File: src/rtl/if_fetch_stage_if.sv
// Instruction-memory request/ack port between the fetch stage (master) and imem (slave).
// IMData is only meaningful in a cycle where IMReq and IMAck are both high.
interface if_fetch_stage_if #(
   parameter int PC_W = 10
);
   logic            IMReq;
   logic [PC_W-1:0] IMAddr;
   logic            IMAck;
   logic [31:0]     IMData;

   modport master (output IMReq, output IMAddr, input IMAck, input IMData);
   modport slave  (input IMReq, input IMAddr, output IMAck, output IMData);
endinterface

File: src/rtl/if_fetch_stage.sv
// Fetch stage with single-entry output buffer: imem ack in cycle N -> ValidOut in N+1; IFIDWr=0 holds the
// buffer and suppresses new requests, never retracting one in flight. IF_MISALIGN_TRAP_EN enables the misaligned-redirect trap.
module if_fetch_stage #(
   parameter int              PC_W     = 10,
   parameter logic [PC_W-1:0] RESET_PC = '0
) (
   input  logic                     clk,
   input  logic                     rst,
   input  logic                     IFIDWr,
   input  logic                     RedirectValid,
   input  logic [PC_W-1:0]          RedirectPC,
   if_fetch_stage_if.master         imem,
   output logic [31:0]              InstructionOut,
   output logic [PC_W-1:0]          PCOut,
   output logic                     ValidOut,
   output logic                     FaultOut
);

   typedef enum logic [1:0] {REQ, WAIT, DROP, HALT} stateT;

   stateT           state, nextState;
   logic [PC_W-1:0] pc, reqPc, bufPc, redirPc, addr;
   logic [31:0]     instBuf;
   logic            bufValid;
   logic            req, issue, load, consume, redir, pending, misalign, haltReq;

`ifdef IF_MISALIGN_TRAP_EN
   logic faultQ;

   assign redirPc  = RedirectPC;
   assign misalign = RedirectValid & (RedirectPC[1:0] != 2'b00);
   assign haltReq  = faultQ | misalign;
   assign FaultOut = faultQ;

   always_ff @(posedge clk) begin
      if (rst)
         faultQ <= 1'b0;
      else if (redir & misalign)
         faultQ <= 1'b1;
   end
`else
   assign redirPc  = RedirectPC & ~PC_W'(3);
   assign misalign = 1'b0;
   assign haltReq  = 1'b0;
   assign FaultOut = 1'b0;
`endif

   always_comb begin
      req  = 1'b0;
      addr = pc;
      unique case (state)
         REQ:        req = !bufValid | IFIDWr;
         WAIT, DROP: begin
            req  = 1'b1;
            addr = reqPc;
         end
         default:    req = 1'b0;
      endcase
   end

   assign issue   = (state == REQ) & req;
   assign redir   = RedirectValid & (state != HALT);
   // A request still unanswered at the end of this cycle must be drained through DROP.
   assign pending = req & !imem.IMAck;
   assign load    = req & imem.IMAck & !RedirectValid & ((state == REQ) | (state == WAIT));
   assign consume = bufValid & IFIDWr;

   always_comb begin
      nextState = state;
      unique case (state)
         REQ:  if (issue & !imem.IMAck) nextState = WAIT;
         WAIT: if (imem.IMAck) nextState = REQ;
         DROP: if (imem.IMAck) nextState = haltReq ? HALT : REQ;
         HALT: nextState = HALT;
      endcase
      if (redir)
         nextState = pending ? DROP : (haltReq ? HALT : REQ);
   end

   always_ff @(posedge clk) begin
      if (rst) begin
         state    <= REQ;
         pc       <= RESET_PC;
         reqPc    <= '0;
         instBuf  <= '0;
         bufPc    <= '0;
         bufValid <= 1'b0;
      end else begin
         state <= nextState;
         if (issue)
            reqPc <= pc;
         if (redir)
            pc <= redirPc;
         else if (issue)
            pc <= pc + PC_W'(4);
         if (load) begin
            instBuf <= imem.IMData;
            bufPc   <= (state == REQ) ? pc : reqPc;
         end
         if (redir)
            bufValid <= 1'b0;
         else if (load)
            bufValid <= 1'b1;
         else if (consume)
            bufValid <= 1'b0;
      end
   end

   assign imem.IMReq     = req;
   assign imem.IMAddr    = addr;
   assign InstructionOut = instBuf;
   assign PCOut          = bufPc;
   assign ValidOut       = bufValid;

endmodule

File: src/flat_wrapper.sv
// flat-port wrapper written by rule: the top's interface ports become plain ports
module if_fetch_stage_flat 
#(
   parameter int              PC_W     = 10,
   parameter logic [PC_W-1:0] RESET_PC = '0
)
  (clk, rst, IFIDWr, RedirectValid, RedirectPC, InstructionOut, PCOut, ValidOut, FaultOut, imem_IMReq, imem_IMAddr, imem_IMAck, imem_IMData);
  if_fetch_stage_if #(.PC_W(PC_W)) imem_i ();
  input  logic clk;
  input  logic rst;
  input  logic IFIDWr;
  input  logic RedirectValid;
  input  logic [PC_W-1:0] RedirectPC;
  output logic [31:0] InstructionOut;
  output logic [PC_W-1:0] PCOut;
  output logic ValidOut;
  output logic FaultOut;
  output wire logic [$bits(imem_i.IMReq)-1:0] imem_IMReq;
  output wire logic [$bits(imem_i.IMAddr)-1:0] imem_IMAddr;
  input wire logic [$bits(imem_i.IMAck)-1:0] imem_IMAck;
  input wire logic [$bits(imem_i.IMData)-1:0] imem_IMData;
  assign imem_IMReq = imem_i.IMReq;
  assign imem_IMAddr = imem_i.IMAddr;
  assign imem_i.IMAck = imem_IMAck;
  assign imem_i.IMData = imem_IMData;
  if_fetch_stage #(.PC_W(PC_W), .RESET_PC(RESET_PC)) u_core (.clk(clk), .rst(rst), .IFIDWr(IFIDWr), .RedirectValid(RedirectValid), .RedirectPC(RedirectPC), .imem(imem_i), .InstructionOut(InstructionOut), .PCOut(PCOut), .ValidOut(ValidOut), .FaultOut(FaultOut));
endmodule
File: config.mk
export PLATFORM = asap7
export DESIGN_NAME = if_fetch_stage_flat
export DESIGN_NICKNAME = d
export VERILOG_FILES = /design/src/rtl/if_fetch_stage_if.sv /design/src/rtl/if_fetch_stage.sv /design/src/flat_wrapper.sv
export SDC_FILE = /design/constraint.sdc
export NUM_CORES = 1
export LEC_CHECK = 0
export BUFFER_PORTS_ARGS = -buffer_cell BUFx4_ASAP7_75t_R
export CAP_MARGIN = 30
export CORE_AREA = 1 1 10.4 10.6
export CORNER = BC
export CTS_BUF_LIST = BUFx8_ASAP7_75t_R
export CTS_CLUSTER_DIAMETER = 10
export CTS_CLUSTER_SIZE = 28
export DETAILED_ROUTE_END_ITERATION = 7
export DIE_AREA = 0 0 11.4 11.6
export PLACE_DENSITY = 0.79
export SLEW_MARGIN = 20
export SYNTH_ARGS = -nofsm -noshare
export SYNTH_HDL_FRONTEND = slang
export SYNTH_SLANG_ARGS = --single-unit
File: constraint.sdc
# times in ps, capacitances in fF
create_clock -name clk -period 175 [get_ports clk]
set_clock_uncertainty 15 [all_clocks]
set_input_delay 26.25 -clock clk [delete_from_list [all_inputs] [get_ports clk]]
set_output_delay 26.25 -clock clk [all_outputs]
set_load 0.5 [all_outputs]
==> impl_metrics.yaml, run 1 <==
critical_path:
  r2r_start: "u_core.state[1]$_SDFFE_PP0P_"
  timing.rr.end: "u_core.InstructionOut[20]$_SDFFE_PP0P_"
  slowest_delay_ps: 49
  crit_buf_inv: 1
  critPathKind: "flip-flop to output pin"
  cp_max_fo: 7
  path_cells: "XNOR2x2, NAND2x1, OA21x2, BUFx4f"
  critPathCaptureType: "output pin"
  cp.required_ps: 134
  crit_slowest_cell: "DFFHQNx2"
  worstPathArrival_ps: 173
  critPathLaunchType: "flip-flop"
  r2r_cells: 7
  r2r_slack_ps: -23
  crit_family: "flip-flops"
cts:
  path_clk_slew_ps: 10
  cts_root_buf: "BUFx8"
  tritoncts: "done"
  clk_latency_ps: 39
  htreeDepth: 3
  cts_buffer_depth: 2
  numClockSinks: 59
  cts-buffers-inserted: 9
synth:
  synth_cell_types: 30
  synth_top_area_share_pct: 41.04
  ys_ff_latch: 59
  synth_area_um2: 41.92
  yosys-top-cells-area: "DFFHQNx1 (41%), OA211x2 (14%), OR2x2 (7.5%)"
  avgSynthCellArea_um2: 0.1278
  synth.largest_area_cell: "DFFHQNx1"
  ys_warn_count: 1
  synth_common_cells: "DFFHQNx1 (59), INVx1 (58), OA211x2 (50), OR2x2 (36)"
  postSynthCellCount: 328
  synthArstFlopShare_pct: 0
  synth_ff_type: "DFFHQNx1"
  yosysMostFrequentCell: "DFFHQNx1"
  ys_seq_area_share_pct: 41.04
min_path:
  hold_class: "input pin to flip-flop"
  hold_depth: 3
  hold_end: "u_core.state[1]$_SDFFE_PP0P_"
  hp-start: "imem_IMAck"
grt:
  grt_usage_pct: 8.813
  grt_pass1_wl_um: 1516
  grt-ovfl-total: 0
  grt_max_degree: 33
  grt_pass1_vias: 3170
floorplanning:
  dieArea_um2: 132.2
  die-height_um: 11.60
  die_w_um: 11.40
  io_pins: 102
  rows: 35
  start_util_pct: 47.48
  core_um2: 88.28
sta:
  slew_headroom_pct: 84.85
  setup_ws_ps: -39.30
  hold_viol_final: 0
  fin_crit_sh_pct: 122.5
  setup_viol: 68
  max_freq_mhz: 4666
  period_needed_ps: 214.3
  tightest_slew_ps: 48.47
  rsz0062_at_grt: "yes"
  drv_slew: 0
detailed_routing:
  vias: 3385
  drcViolationCount: 0
  drt_wl_total_um: 977
  drtIter0Drc: 88
  viasPerCell: 6.375
  first_pass_iters: 3
  routedWlPerCell_um: 1.840
  drt.antenna.violating_nets: 0
power:
  p_int_mw: 1.069
  power_frac_comb_pct: 26.8
  ir_drop_v: 0.007644
  netSwitchingPower_uw: 347.7
  power_frac_clock_pct: 32.1
  power_mw: 1.416
  leakagePower_nw: 43.30
  p_sw_share_pct: 24.55
  powerDensity_nw_per_um2: 23610
  power_frac_seq_pct: 41.2
final_layout:
  fin_util_pct: 67.94
  final_cells: 531
  drive_above_1_share_pct: 59.65
  antenna_cells: 0
  syn_to_final_growth_pct: 43.10
  nets: 505
  fillers: 437
placement:
  dp.cells: 492
  io_buffers: 94
  gp_congestion: 0.5073
  dpl.hpwl_um: 658.1
outcome:
  violations: "negative setup slack"
  status: "finished with violations"
job:
  maxCapViolations: 0
what timing repair did:
| item | CTS | global route |
|---|---|---|
| gates cloned | 4 | 3 |
| hold buffers | 1 | 0 |
| endpoints found under the setup margin | 50 | 65 |
| resized for setup | 43 | 17 |
| setup buffers | 11 | 8 |
| pin swaps | 22 | 21 |
| endpoints found under the hold margin | 1 | 0 |
layer usage:
| metal | track usage [%] | wire (um) | vias to the layer above |
|---|---|---|---|
| M7 | 0 | 0 | - |
| M5 | 3.084 | 38 | 0 |
| M1 | - | - | 1335 |
| M3 | 17.13 | 466 | 222 |
| M6 | 0 | 0 | 0 |
| M4 | 2.808 | 87 | 49 |
| M2 | 20.04 | 384 | 1779 |
flip-flops by register name, indices dropped and copies added, names as in the netlist:
signal,cells
u_core.InstructionOut,32
u_core.PCOut,8
u_core.ValidOut,1
u_core.pc,8
u_core.reqPc,8
u_core.state,2
power groups by stage:
stage / Sequential, mW / Clock (mW) / Combinational, mW
global placement: 0.596 / 0 / 0.319
finish: 0.583 / 0.454 / 0.379
global route: 0.585 / 0.474 / 0.394
CTS: 0.583 / 0.457 / 0.357
floorplan: 0.593 / 0 / 0.202
detailed placement: 0.597 / 0 / 0.320
cell families after synthesis:
group	after synthesis	synth area share, %
buffers and inverters	89	12.77
AND/OR/NAND/NOR	72	15.41
other	1	0.1043
AO/OA/AOI/OAI	103	29.11
flip-flops	59	41.04
XOR/XNOR	4	1.565
how the worst max path moves through the flow:
stage,from,to,slack (ps),cells after the start
6_report,u_core.state[0]$_SDFFE_PP0P_,imem_IMAddr[6],-39,4
5_1_grt,u_core.state[0]$_SDFFE_PP0P_,imem_IMAddr[5],-44,4
4_1_cts,u_core.state[0]$_SDFFE_PP0P_,imem_IMAddr[6],-39,4
3_5_place_dp,u_core.state[1]$_SDFFE_PP0P_,u_core.pc[9]$_SDFFE_PP0P_,-14,4
3_3_place_gp,u_core.state[1]$_SDFFE_PP0P_,u_core.pc[9]$_SDFFE_PP0P_,-13,4
2_1_floorplan,u_core.state[1]$_SDFFE_PP0P_,u_core.pc[3]$_SDFFE_PP0P_,-0.2,6
cell usage in the layout (no fill, tap or decap):
| master | Yosys | final |
|---|---|---|
| DFFHQNx2 | 0 | 2 |
| XOR2x2 | 2 | 2 |
| DFFHQNx1 | 59 | 57 |
| BUFx8 | 0 | 10 |
| BUFx12f | 0 | 4 |
| BUFx3 | 6 | 22 |
| AO21x2 | 1 | 1 |
| AO22x1 | 3 | 3 |
| INVx2 | 0 | 2 |
| INVx3 | 0 | 1 |
| OR3x1 | 3 | 3 |
| OR4x1 | 1 | 1 |
| AO32x1 | 5 | 5 |
| TIELOx1 | 1 | 5 |
| OA21x2 | 19 | 19 |
| AND3x1 | 2 | 2 |
| OA211x2 | 50 | 50 |
| NAND2x2 | 1 | 2 |
| OAI21x1 | 1 | 1 |
| BUFx6f | 4 | 29 |
| NAND2x1 | 19 | 18 |
| AOI211x1 | 11 | 11 |
| OR2x2 | 36 | 36 |
| XNOR2x2 | 1 | 1 |
| BUFx4 | 0 | 86 |
| OR5x1 | 1 | 1 |
| BUFx2 | 17 | 2 |
| NOR2x1 | 6 | 6 |
| AOI21x1 | 1 | 1 |
| AND2x2 | 2 | 1 |
| BUFx4f | 4 | 2 |
| AND2x4 | 0 | 1 |
| INVx1 | 58 | 59 |
| NOR2x2 | 1 | 1 |
| AO21x1 | 11 | 11 |
| XNOR2x1 | 1 | 2 |
| AO211x2 | 1 | 1 |
worst min-delay path: stages:
cell	delay (ps)
BUFx4	17
OA21x2	16
AOI211x1	7
per-stage QoR:
step           TNS [ps]  setup slack (ps)  instance area, um2  hold slack (ps)
3_3_place_gp     -295.8            -12.77               53.57            25.21
6_report          -1402            -39.30               59.98            3.226
5_1_grt           -1614            -43.87               59.98            2.908
4_1_cts           -1002            -38.68               58.45            1.724
3_5_place_dp     -379.3            -13.97               53.57            25.18
2_1_floorplan   -0.1613           -0.1613               42.11            6.515
cell type report:
cell class / count / area, um2 / area share, %
tie cells: 5 / 0.2187 / 0.3646
inverters: 58 / 2.537 / 4.229
well taps: 70 / 2.041 / 3.403
clock inverters: 4 / 0.2333 / 0.3889
clock buffers: 10 / 1.750 / 2.917
multi-input cells: 180 / 19.61 / 32.69
repair buffers: 145 / 16.36 / 27.27
flip-flops and latches: 59 / 17.23 / 28.73
(Power assumes the default switching activity.)
==> run 2: changes to the inputs <==
--- a/config.mk
+++ b/config.mk
@@ -19,3 +19,4 @@
 export SYNTH_ARGS = -nofsm -noshare
 export SYNTH_HDL_FRONTEND = slang
 export SYNTH_SLANG_ARGS = --single-unit
+export TNS_END_PERCENT = 5
==> impl_metrics.yaml, run 2 (synthesized netlist as in run 1, its figures left out) <==
outcome:
  status: "finished with violations"
  violations: "negative setup slack"
detailed_routing:
  m2_length_um: 369
  drcViolationCount: 0
  drt_wl_total_um: 895
  viasPerCell: 6.429
  drt.antenna.violating_nets: 0
  first_pass_iters: 3
  dr_wl_m4_um: 85
  routedWlPerCell_um: 1.745
  wl_m3_um: 399
  vias: 3298
  drtIter0Drc: 137
final_layout:
  antenna_cells: 0
  syn_to_final_growth_pct: 36.80
  drive_above_1_share_pct: 57.56
  fillers: 477
  layout_commonest_cell: "BUFx4"
  fin_area_um2: 57.34
  fin_util_pct: 64.95
  final_cell_mix: "BUFx4 (85), INVx1 (60), DFFHQNx1 (57), OA211x2 (50), OR2x2 (36)"
  largest_reg_flops: 32
  nets: 486
  final_cells: 513
critical_path:
  worstPathArrival_ps: 173
  critPathCaptureType: "output pin"
  r2r_slack_ps: -18
  cp_max_fo: 7
  critPathLaunchType: "flip-flop"
  critPathKind: "flip-flop to output pin"
  cp.required_ps: 134
grt:
  grt_pass1_wl_um: 1447
  grt_pass1_vias: 3049
  grt_busiest_layer: "M2"
  grt_usage_pct: 8.405
  grt-ovfl-total: 0
  grt.m3_usage_pct: 15.70
  grt_max_degree: 49
  use_m4_pct: 3.222
  grtUsagem2_pct: 19.37
job:
  maxCapViolations: 0
sta:
  tns_ps: -959.4
  setup_viol: 57
  hold_viol_final: 0
  tightest_slew_ps: 59.93
  rsz0062_at_grt: "yes"
  slew_headroom_pct: 81.27
  timing.hold.ws_ps: 2.837
  drv_slew: 0
  max_freq_mhz: 4662
  period_needed_ps: 214.5
  setup_ws_ps: -39.51
  fin_crit_sh_pct: 122.6
placement:
  io_buffers: 94
  gp_congestion: 0.5046
  pre_cts_ws_ps: -7.445
  dpl_cell_area_um2: 53.54
  dpl.hpwl_um: 650.1
  dp.cells: 491
power:
  netSwitchingPower_uw: 340.7
  leakagePower_nw: 39.44
  p_int_mw: 1.067
  power_mw: 1.407
  power_frac_seq_pct: 41.5
  power_frac_comb_pct: 24.3
  ir_drop_v: 0.008985
  p_sw_share_pct: 24.21
  power_frac_clock_pct: 34.2
  powerDensity_nw_per_um2: 24540
min_path:
  hold_class: "input pin to flip-flop"
cts:
  tritoncts: "done"
  cts-buffers-inserted: 9
  htreeDepth: 3
  numClockSinks: 59
  cts_root_buf: "BUFx8"
  cts_buffer_depth: 2
  path_clk_slew_ps: 10
  clk_latency_ps: 39
floorplanning:
  start_util_pct: 47.48
  rows: 35
  die-height_um: 11.60
  die_w_um: 11.40
  core_um2: 88.28
  io_pins: 102
  dieArea_um2: 132.2
==> run 2: cell types whose count changed in the layout (fill, tap and decap cells not counted), moves of 2 or more <==
cell     before  now
BUFx3        22   17
BUFx12f       4    2
BUFx4f        2    5
BUFx6f       29   16
==> run 2: metal layers <==
metal,up-vias,part of all wire [%]
M2,1730,41
M7,-,0
M6,0,0
M3,220,45
M5,0,4.6
M1,1298,-
M4,50,9.5
==> run 2: worst max-delay path: stages, from the launching register on <==
cell	delay (ps)
DFFHQNx2	49
XNOR2x2	39
NAND2x1	15
OA21x2	17
BUFx4f	12
==> run 2: cell type report <==
type                            instances  area [um2]  area share, %
Clock buffer                           11       1.925          3.356
Tap cell                               70       2.041          3.560
Multi-Input combinational cell        180       19.49          33.99
Sequential cell                        59       17.23          30.05
Clock inverter                          4      0.2187         0.3814
Tie cell                                5      0.2187         0.3814
Inverter                               58       2.537          4.424
Timing Repair Buffer                  126       13.68          23.85
==> run 2: what timing repair did <==
item | CTS | global route
hold buffers | 1 | 0
setup buffers | 5 | 0
resized for setup | 24 | 7
cloned | 1 | 0
setup endpoints to repair | 20 | 62
pin swaps | 14 | 15
hold endpoints to repair | 1 | 0
==> run 2: path summary, 6_finish.rpt <==
kind                                      from                           end  cells past startpoint
setup / recovery  u_core.state[0]$_SDFFE_PP0P_                imem_IMAddr[7]                      4
setup reg to reg  u_core.state[1]$_SDFFE_PP0P_  u_core.PCOut[4]$_SDFFE_PP0P_                      7
hold reg to reg   u_core.PCOut[7]$_SDFFE_PP0P_  u_core.PCOut[7]$_SDFFE_PP0P_                      1
hold / removal                      imem_IMAck  u_core.state[1]$_SDFFE_PP0P_                      3
==> run 2: power by group through the flow <==
stage | clock network (mW) | registers, mW | logic [mW]
after floorplan | 0 | 0.593 | 0.202
after global placement | 0 | 0.597 | 0.319
after detailed placement | 0 | 0.597 | 0.321
after CTS | 0.484 | 0.584 | 0.339
after global routing | 0.504 | 0.586 | 0.357
final | 0.481 | 0.584 | 0.342
